<file path="config.mk">
export PLATFORM = asap7
export DESIGN_NAME = write_bus_arbiter
export DESIGN_NICKNAME = d
export VERILOG_FILES = /design/src/rtl/write_bus_arb_pkg.sv /design/src/rtl/write_bus_arbiter_rr_pick.sv /design/src/rtl/write_bus_arbiter.sv
export SDC_FILE = /design/constraint.sdc
export NUM_CORES = 1
export LEC_CHECK = 0
export BUFFER_PORTS_ARGS = -buffer_cell BUFx3_ASAP7_75t_R
export CORE_UTILIZATION = 35
export CORNER = WC
export CTS_BUF_LIST = BUFx16f_ASAP7_75t_R
export DETAILED_ROUTE_END_ITERATION = 6
export GPL_TIMING_DRIVEN = 1
export PLACE_DENSITY = 0.88
export SYNTH_ARGS = -nofsm -noshare
export SYNTH_HDL_FRONTEND = slang
export SYNTH_SLANG_ARGS = --single-unit
</file>
<file path="constraint.sdc">
# times in ps, capacitances in fF
create_clock -name clk -period 340 [get_ports clk]
set_input_delay 34 -clock clk [delete_from_list [all_inputs] [get_ports clk]]
set_output_delay 34 -clock clk [all_outputs]
set_load 3 [all_outputs]
</file>
<file path="src/rtl/write_bus_arb_pkg.sv">
// Shared types and helpers for the write bus arbiter.
//   state_e   : arbiter state encoding (IDLE, XFER, RESP)
//   idx_width : width of a requester index, clog2(n) with a floor of 1
package write_bus_arb_pkg;

    typedef enum logic [1:0] {
        IDLE = 2'd0,
        XFER = 2'd1,
        RESP = 2'd2
    } state_e;

    // A single requester still needs a 1-bit index.
    function automatic int unsigned idx_width(input int unsigned n);
        return (n > 1) ? 32'($clog2(n)) : 32'd1;
    endfunction

endpackage

</file>
<file path="src/rtl/write_bus_arbiter_rr_pick.sv">
// Combinational round-robin selector.
//   req     : request vector, one bit per requester
//   prio    : index that has first claim this round
//   any_req : at least one request present
//   sel     : first requesting index at or after prio, wrapping
module rr_pick
    import write_bus_arb_pkg::*;
#(
    parameter int unsigned NUM_REQ = 2,
    parameter int unsigned IDX_W   = idx_width(NUM_REQ)
) (
    input  logic [NUM_REQ-1:0] req,
    input  logic [IDX_W-1:0]   prio,
    output logic               any_req,
    output logic [IDX_W-1:0]   sel
);

    logic [IDX_W-1:0] pos_idx;

    // Walk from prio upward; the first hit wins.
    always_comb begin
        any_req = 1'b0;
        sel     = '0;
        pos_idx = '0;
        for (int unsigned k = 0; k < NUM_REQ; k++) begin
            pos_idx = IDX_W'((32'(prio) + k) % NUM_REQ);
            if (!any_req && req[pos_idx]) begin
                any_req = 1'b1;
                sel     = pos_idx;
            end
        end
    end

endmodule

</file>
<file path="src/rtl/write_bus_arbiter.sv">
// Round-robin arbiter sharing one downstream write port (addr, data, resp
// channels) among NUM_REQ requesters, one full transaction per grant.
//   clk, rst                 : clock, synchronous active-high reset
//   req_addr_write_bus_*     : per-requester address channels (flat slices)
//   req_data_write_bus_*     : per-requester write data channels
//   req_resp_write_bus_*     : per-requester response channels
//   out_addr/data/resp_*     : shared downstream channels
//   busy                     : arbiter not idle
//   grant                    : index of current owner, valid while busy
module write_bus_arbiter
    import write_bus_arb_pkg::*;
#(
    parameter int unsigned NUM_REQ    = 2,
    parameter int unsigned DATA_WIDTH = 8
) (
    input  logic                            clk,
    input  logic                            rst,

    input  logic [NUM_REQ*DATA_WIDTH-1:0]   req_addr_write_bus_data,
    input  logic [NUM_REQ-1:0]              req_addr_write_bus_valid,
    output logic [NUM_REQ-1:0]              req_addr_write_bus_ready,

    input  logic [NUM_REQ*DATA_WIDTH-1:0]   req_data_write_bus_data,
    input  logic [NUM_REQ-1:0]              req_data_write_bus_valid,
    output logic [NUM_REQ-1:0]              req_data_write_bus_ready,

    output logic [NUM_REQ*DATA_WIDTH-1:0]   req_resp_write_bus_data,
    output logic [NUM_REQ-1:0]              req_resp_write_bus_valid,
    input  logic [NUM_REQ-1:0]              req_resp_write_bus_ready,

    output logic [DATA_WIDTH-1:0]           out_addr_write_bus_data,
    output logic                            out_addr_write_bus_valid,
    input  logic                            out_addr_write_bus_ready,

    output logic [DATA_WIDTH-1:0]           out_data_write_bus_data,
    output logic                            out_data_write_bus_valid,
    input  logic                            out_data_write_bus_ready,

    input  logic [DATA_WIDTH-1:0]           out_resp_write_bus_data,
    input  logic                            out_resp_write_bus_valid,
    output logic                            out_resp_write_bus_ready,

    output logic                            busy,
    output logic [idx_width(NUM_REQ)-1:0]   grant
);

    localparam int unsigned IDX_W = idx_width(NUM_REQ);

    state_e           state;
    state_e           state_d;
    logic [IDX_W-1:0] grant_q;
    logic [IDX_W-1:0] prio_q;
    logic             addr_done;
    logic             data_done;

    logic             pick_any;
    logic [IDX_W-1:0] pick_idx;

    logic                  g_addr_valid;
    logic [DATA_WIDTH-1:0] g_addr_data;
    logic                  g_data_valid;
    logic [DATA_WIDTH-1:0] g_data_data;
    logic                  g_resp_ready;

    logic addr_hs;
    logic data_hs;
    logic resp_hs;
    logic xfer_done;

    // Only address valid counts as a request.
    rr_pick #(
        .NUM_REQ (NUM_REQ),
        .IDX_W   (IDX_W)
    ) u_rr_pick (
        .req     (req_addr_write_bus_valid),
        .prio    (prio_q),
        .any_req (pick_any),
        .sel     (pick_idx)
    );

    // Mux out the owning requester's upstream signals.
    always_comb begin
        g_addr_valid = 1'b0;
        g_addr_data  = '0;
        g_data_valid = 1'b0;
        g_data_data  = '0;
        g_resp_ready = 1'b0;
        for (int unsigned i = 0; i < NUM_REQ; i++) begin
            if (grant_q == IDX_W'(i)) begin
                g_addr_valid = req_addr_write_bus_valid[i];
                g_addr_data  = req_addr_write_bus_data[i*DATA_WIDTH +: DATA_WIDTH];
                g_data_valid = req_data_write_bus_valid[i];
                g_data_data  = req_data_write_bus_data[i*DATA_WIDTH +: DATA_WIDTH];
                g_resp_ready = req_resp_write_bus_ready[i];
            end
        end
    end

    assign addr_hs   = (state == XFER) && g_addr_valid && !addr_done && out_addr_write_bus_ready;
    assign data_hs   = (state == XFER) && g_data_valid && !data_done && out_data_write_bus_ready;
    assign resp_hs   = (state == RESP) && out_resp_write_bus_valid && g_resp_ready;
    // Counts beats landing this cycle so addr/data may finish in either order.
    assign xfer_done = (addr_done || addr_hs) && (data_done || data_hs);

    // State register.
    always_ff @(posedge clk) begin
        if (rst) begin
            state <= IDLE;
        end else begin
            state <= state_d;
        end
    end

    // Next-state logic.
    always_comb begin
        state_d = state;
        case (state)
            IDLE:    if (pick_any)  state_d = XFER;
            XFER:    if (xfer_done) state_d = RESP;
            RESP:    if (resp_hs)   state_d = IDLE;
            default: state_d = IDLE;
        endcase
    end

    // Owner, fairness pointer and per-channel completion flags.
    always_ff @(posedge clk) begin
        if (rst) begin
            grant_q   <= '0;
            prio_q    <= '0;
            addr_done <= 1'b0;
            data_done <= 1'b0;
        end else begin
            if (state == IDLE && pick_any) begin
                grant_q <= pick_idx;
            end
            if (state == XFER) begin
                if (xfer_done) begin
                    addr_done <= 1'b0;
                    data_done <= 1'b0;
                end else begin
                    if (addr_hs) addr_done <= 1'b1;
                    if (data_hs) data_done <= 1'b1;
                end
            end
            if (resp_hs) begin
                prio_q <= (grant_q == IDX_W'(NUM_REQ - 1)) ? '0 : grant_q + IDX_W'(1);
            end
        end
    end

    // Output decode; only the owner is ever connected through.
    always_comb begin
        req_addr_write_bus_ready = '0;
        req_data_write_bus_ready = '0;
        req_resp_write_bus_valid = '0;
        req_resp_write_bus_data  = '0;
        out_addr_write_bus_data  = '0;
        out_addr_write_bus_valid = 1'b0;
        out_data_write_bus_data  = '0;
        out_data_write_bus_valid = 1'b0;
        out_resp_write_bus_ready = 1'b0;
        busy                     = (state != IDLE);
        grant                    = grant_q;
        case (state)
            XFER: begin
                out_addr_write_bus_valid = g_addr_valid && !addr_done;
                out_addr_write_bus_data  = g_addr_data;
                out_data_write_bus_valid = g_data_valid && !data_done;
                out_data_write_bus_data  = g_data_data;
                for (int unsigned i = 0; i < NUM_REQ; i++) begin
                    if (grant_q == IDX_W'(i)) begin
                        req_addr_write_bus_ready[i] = out_addr_write_bus_ready && !addr_done;
                        req_data_write_bus_ready[i] = out_data_write_bus_ready && !data_done;
                    end
                end
            end
            RESP: begin
                out_resp_write_bus_ready = g_resp_ready;
                for (int unsigned i = 0; i < NUM_REQ; i++) begin
                    if (grant_q == IDX_W'(i)) begin
                        req_resp_write_bus_valid[i] = out_resp_write_bus_valid;
                        req_resp_write_bus_data[i*DATA_WIDTH +: DATA_WIDTH] = out_resp_write_bus_data;
                    end
                end
            end
            default: ;
        endcase
    end

endmodule

</file>
==> impl_metrics.csv, run 1 <==
group,metric,value,unit
outcome,status,"finished, violations left",
outcome,violations,"negative setup slack",
yosys,synthTopCellsByArea,"AND2x2 38%, AO21x1 15%, DFFHQNx1 14%",
clock_network,cts_root_buf,"BUFx16f",
final_layout,layout-drive-gt1-share,79.13,%
grt,grt_util_m2,16.33,%
clock_network,clk_pin_slew,10,ps
yosys,yosysWarnings,1,
power,power.internal,0.09717,mW
setup_path,reg2regPathDepth,6,
grt,grt_usage,9.198,%
detailed_routing,wl_m4,82,um
timing,skew,0.9083,ps
setup_path,crit_path_end_kind,"primary output",
detailed_routing,m3_length,207,um
detailed_routing,viasPerCell,5.496,
placement,dp_hpwl,323.1,um
timing,relSlewSlack,72.19,%
yosys,synth_nets,175,
power,vdd_drop_max,5232,uV
setup_path,path_delay_family,"flip-flops",
detailed_routing,vias,1495,
hold_path,worst_hold_startpoint,"rst",
final_layout,antenna_cells,0,
power,switching_power,0.03152,mW
placement,placed_cells,258,
yosys,yosysTopAreaCellShare,37.81,%
setup_path,r2r_slack,-21,ps
detailed_routing,drt_iter0_markers,19,
power,p_leak,577.8,nW
timing,setup_viol,43,
timing,finalSetupTns,-742.1,ps
setup_path,r2r_end,"addr_done",
detailed_routing,ant_nets,0,
grt,grt_pass1_vias,1505,
setup_path,max_stage_delay,103,ps
setup_path,crit_slowest_cell,"DFFHQNx1",
floorplanning,dieArea,62.69,um^2
clock_network,ctsLongestPathBuffers,2,
yosys,synth.distinct_cells,18,
timing,worstMarginPinSlew,89.00,ps
setup_path,crit_top_cell,"AND2x2",
yosys,synth-seq-cells,6,
timing,fin_crit_sh,107.0,%
setup_path,arrival,330,ps
yosys,synth_top_area_cell,"AND2x2",
placement,placed_cell_area,21.30,um^2
detailed_routing,wl_per_cell,1.724,um
flow_run,cap_viol_max_count,0,
final_layout,area_growth_syn_to_layout,118.2,%
grt,busiest_layer,"M3",
power,swShare,24.38,%
yosys,mappedNetlistArea,12.26,um^2
floorplanning,core,33.37,um^2
grt,grt_use_m3,18.34,%
timing,drv_slew,0,
placement,routabilityCongestion,0.5220,
power,powerDensity,4832,nW/um^2
power,comb_power_share,41.4,%
grt,use_m4,6.129,%
timing,min_period,363.9,ps
placement,place_ws,2.064,ps
hold_path,whs_path_depth,3,
clock_network,cts_tree,"done",
grt,overflow,0,
floorplanning,die_h,7.918,um
setup_path,worstReg2RegStart,"grant",
timing,setup_slack,-23.91,ps
final_layout,num-nets-final,283,
setup_path,crit_fanout,8,
floorplanning,die_x,7.918,um
power,seqPwrFrac,14.5,%
grt,grt_max_degree,23,
clock_network,cts_htree_levels,1,
final_layout,fillerInstances,161,
hold_path,hold_class,"input port to flop",
setup_path,crit_type,"flop to primary output",
final_layout,seqCellArea,1.750,um^2
clock_network,numCtsBuffers,3,
setup_path,worstPathRequired,306,ps
setup_path,start_kind,"flop",
setup_path,crit_path_cell_trace,"BUFx3 > AND2x2 > AO21x1 > AND2x2 > BUFx6f",
placement,portBuffers,93,
clock_network,clkLatencyLatePin,47,ps
setup_path,critPathBufInv,2,
yosys,syn_avg_cell_area,0.09889,um^2
detailed_routing,firstDrtPassIters,2,
timing,timing.fmax,2.748,GHz
timing,hold-worst-slack,21.95,ps
power,pwr-share-clk,44.1,%
detailed_routing,drcViolationCount,0,
final_layout,multi_input_area,10.70,um^2
floorplanning,rows,21,
timing,rsz0062_at_grt,"yes",
detailed_routing,drt_wl_total,469,um
clock_network,cts.sinks,6,
final_layout,fin_cells,272,
floorplanning,initial_utilization,36.74,%
final_layout,finish.instance_area,26.75,um^2
hold_path,worstHoldEndpoint,"state[1]",
yosys,syn-instance-count,124,
timing,hold_viol_final,0,
floorplanning,io_pins,94,
detailed_routing,m2Wirelength,145,um
grt,grt_pass1_wl,698,um
yosys,yosysSeqAreaShare,14.27,%
worst max-delay path by stage:
stage | start | end | slack (ps) | cells past startpoint
after floorplan | state[1] | prio_q | -15 | 7
after global placement | grant | out_data_write_bus_data[4] | 7 | 5
after detailed placement | grant | out_addr_write_bus_data[0] | 2 | 5
after CTS | grant | out_addr_write_bus_data[2] | -21 | 5
after global routing | grant | out_data_write_bus_data[1] | -30 | 5
final | grant | out_data_write_bus_data[1] | -24 | 5
layout make-up:
type | instances | share of cell area (%)
repair buffers | 112 | 43.81
multi-input cells | 101 | 40.00
flip-flops and latches | 6 | 6.540
well taps | 42 | 4.578
clock buffers | 3 | 3.597
inverters | 8 | 1.471
registers in the layout (all words and copies together), names as in the netlist:
register,count
state,2
grant,1
data_done,1
prio_q,1
addr_done,1
logic make-up after synthesis:
group                  Yosys count  synth area share, %
and+or+nand+nor                 71                51.72
AOI/OAI and AO/OA               30                23.31
buffers and inverters           17                10.70
DFF                              6                14.27
metal layers:
layer,vias up,part of all wire [%]
M1,616,-
M2,710,31
M3,128,44
M4,41,17
M5,0,7.2
M6,0,0
M7,-,0
synth_stat cells, drive strengths merged:
| cell type | number |
|---|---|
| AND2 | 53 |
| AO21 | 21 |
| AND3 | 11 |
| BUF | 9 |
| INV | 8 |
| DFFHQN | 6 |
| OA21 | 4 |
| AND4 | 3 |
| AOI21 | 3 |
| NAND2 | 3 |
| AO22 | 1 |
| NAND3 | 1 |
| OA211 | 1 |
power groups by stage:
stage,Sequential (mW),Clock (mW),Combinational (mW)
floorplan,0.0192,0,0.0269
global placement,0.0189,0,0.0466
detailed placement,0.0189,0,0.0468
CTS,0.0186,0.0574,0.0511
global route,0.0187,0.0586,0.0557
finish,0.0187,0.0571,0.0535
cells in the final DEF (no fill, tap or decap):
| cell | n |
|---|---|
| AND2x4 | 19 |
| OA211x2 | 1 |
| AND3x4 | 2 |
| AO21x1 | 19 |
| AND2x2 | 34 |
| INVx2 | 1 |
| BUFx6f | 35 |
| NAND3x2 | 1 |
| AOI21x1 | 3 |
| INVx3 | 1 |
| AND4x2 | 1 |
| NAND2x1 | 3 |
| BUFx3 | 69 |
| OA21x2 | 4 |
| BUFx2 | 8 |
| INVx1 | 6 |
| AO21x2 | 2 |
| AO22x2 | 1 |
| BUFx16f | 3 |
| AND3x1 | 9 |
| AND4x1 | 2 |
| DFFHQNx1 | 6 |
tightest hold or removal path: stages:
cell and delay [ps]:
BUFx2 19, BUFx3 23, AOI21x1 10
metrics by stage:
step / util, % / total power [mW]
floorplan: - / 0.04602
detailed placement: 63.83 / 0.06573
CTS: 77.50 / 0.1271
finish: 80.17 / 0.1293
global placement: 63.83 / 0.06546
global route: 80.17 / 0.1330
what timing repair did:
action                                  CTS  global route
hold endpoints to repair                  1             0
resized for setup                        64             8
cloned                                    2             1
endpoints found under the setup margin   39            43
hold buffers                              1             0
setup buffers                             3             4
pin swaps                                 1             8
Power figures use the tool's default switching activity.
==> run 2, diff against run 1 <==
CORE_ASPECT_RATIO = 0.8   (was unset)
==> run 2 against run 1 <==
  * The run still ends with negative setup slack unresolved
  * Worst setup slack got worse by 7.1 ps
  * Routed wire length increased by 9.8%
  * Maximum frequency decreased by 1.9%
  * Hold slack worse by 18 ps
  * Via count is 6.5% higher
  * Non-clock buffer count decreased by 2
  * Sequential power barely moved
  * Power rose by 2.4%
  * Critical path type unchanged
==> impl_metrics.csv, run 2 (same netlist as run 1, synthesis figures left out) <==
group,metric,value,unit
outcome,status,"finished, violations left",
outcome,violations,"negative setup slack",
power,p_leak,590.8,nW
power,switching_power,0.03289,mW
detailed_routing,drt_iter0_markers,16,
final_layout,area_growth_syn_to_layout,119.0,%
grt,overflow,0,
power,swShare,24.86,%
placement,portBuffers,93,
setup_path,max_stage_delay,107,ps
setup_path,r2r_end,"addr_done",
setup_path,worstPathRequired,306,ps
timing,setup_slack,-31.05,ps
setup_path,crit_fanout,6,
final_layout,antenna_cells,0,
placement,dp_hpwl,332.1,um
final_layout,fin_cells,267,
clock_network,clkLatencyLatePin,47,ps
grt,grt_pass1_wl,766,um
final_layout,layout_common_cells,"65 x BUFx3, 40 x BUFx6f, 34 x AND2x2, 20 x AO21x1, 19 x AND2x4",
setup_path,crit_slowest_cell,"DFFHQNx1",
detailed_routing,wl_per_cell,1.929,um
timing,worstMarginPinSlew,91.92,ps
detailed_routing,m3_length,242,um
final_layout,num-nets-final,282,
power,powerDensity,4927,nW/um^2
placement,routabilityCongestion,0.5139,
final_layout,largest_reg_flops,2,
detailed_routing,ant_nets,0,
detailed_routing,m2Wirelength,161,um
detailed_routing,drt_wl_total,515,um
floorplanning,dieArea,62.85,um^2
power,p_total,0.1323,mW
detailed_routing,drcViolationCount,0,
grt,grt_max_degree,23,
hold_path,worstHoldEndpoint,"state[1]",
hold_path,hold_class,"input port to flop",
power,seqPwrFrac,14.3,%
timing,finalSetupTns,-1089,ps
timing,hold_viol_final,0,
clock_network,cts_tree,"done",
floorplanning,initial_utilization,36.28,%
clock_network,cts_root_buf,"BUFx16f",
setup_path,r2r_slack,-24,ps
grt,grt_pass1_vias,1564,
timing,relSlewSlack,71.27,%
timing,fin_crit_sh,109.1,%
detailed_routing,firstDrtPassIters,2,
floorplanning,die_h,7.294,um
clock_network,clk_pin_slew,10,ps
setup_path,crit_path_end_kind,"primary output",
detailed_routing,vias,1592,
setup_path,crit_path_cell_trace,"INVx2 > BUFx2 > AO21x1 > AND3x1 > BUFx3",
timing,drv_slew,0,
clock_network,ctsLongestPathBuffers,2,
floorplanning,rows,19,
final_layout,fin_util,79.47,%
timing,timing.fmax,2.695,GHz
floorplanning,die_x,8.617,um
placement,placed_cells,256,
clock_network,cts_htree_levels,1,
floorplanning,io_pins,94,
timing,min_period,371.0,ps
final_layout,layout-drive-gt1-share,79.04,%
setup_path,critPathBufInv,3,
detailed_routing,viasPerCell,5.963,
flow_run,cap_viol_max_count,0,
setup_path,reg2regPathDepth,6,
floorplanning,core,33.80,um^2
power,power.internal,0.09885,mW
setup_path,arrival,337,ps
setup_path,path_delay_family,"buffers and inverters",
clock_network,cts.sinks,6,
final_layout,top_register,"state",
timing,skew,1.227,ps
timing,hold-worst-slack,4.243,ps
power,vdd_drop_max,2619,uV
setup_path,worstReg2RegStart,"grant",
hold_path,whs_path_depth,2,
detailed_routing,wl_m4,66,um
setup_path,crit_type,"flop to primary output",
clock_network,numCtsBuffers,3,
setup_path,start_kind,"flop",
grt,grt_usage,9.925,%
power,pwr-share-clk,43.7,%
hold_path,worst_hold_startpoint,"rst",
timing,setup_viol,43,
final_layout,final_common_cell,"BUFx3",
power,comb_power_share,42.0,%
clock_network,hold_buffers,0,
timing,rsz0062_at_grt,"yes",
-- run 2: changes by cell type in the layout (fill, tap and decap cells not counted), sizes merged --
cell,previous run,this run
AND2,53,54
BUF,115,113
-- run 2: layer usage --
metal / track usage (%) / share of wire (%) / vias up
M7: 0 / 0 / -
M6: 0 / 0 / 0
M5: 4.935 / 8.7 / 0
M4: 4.255 / 13 / 52
M3: 20.84 / 47 / 139
M2: 18.72 / 31 / 785
M1: - / - / 616
-- run 2: per-stage QoR --
stage / area, um^2 / worst slack (ps)
floorplan: 12.26 / -15.24
global placement: 21.33 / 6.213
detailed placement: 21.33 / -1.462
CTS: 26.01 / -29.44
global route: 26.86 / -41.03
finish: 26.86 / -31.05
-- run 2: how the worst max path moves through the flow --
stage | startpoint | end | slack, ps | cells after the start
global placement | grant | data_done | 6 | 5
CTS | grant | out_data_write_bus_data[3] | -29 | 5
detailed placement | grant | data_done | -1 | 5
global route | grant | out_addr_write_bus_data[0] | -41 | 5
floorplan | state[1] | prio_q | -15 | 7
finish | grant | out_data_write_bus_valid | -31 | 5
-- run 2: final cells by class --
cell class | count | area, um^2
timing repair buffer | 110 | 11.88
sequential | 6 | 1.764
inverter | 8 | 0.4082
fill | 165 | 6.940
clock buffer | 3 | 0.9623
multi-input combinational | 102 | 10.73
tap | 38 | 1.108
-- run 2: worst register-to-register path, stage delays in order (launching register included) --
cell and delay [ps]:
DFFHQNx1 107, INVx2 39, BUFx2 41, AO21x1 37, AO21x2 45, NAND3x1 33, AND3x1 42
-- run 2: power groups by stage --
stage	clock [mW]	combinational (mW)	sequential (mW)
2_1_floorplan	0	0.0269	0.0192
5_1_grt	0.0590	0.0576	0.0189
6_report	0.0579	0.0556	0.0189
3_5_place_dp	0	0.0473	0.0190
3_3_place_gp	0	0.0471	0.0189
4_1_cts	0.0576	0.0516	0.0187
-- run 2: timing repair --
item | 4_1_cts | 5_1_grt
resized for setup | 66 | 15
pin swaps | 5 | 13
setup buffers | 4 | 1
gates cloned | 2 | 1
endpoints found under the setup margin | 39 | 46
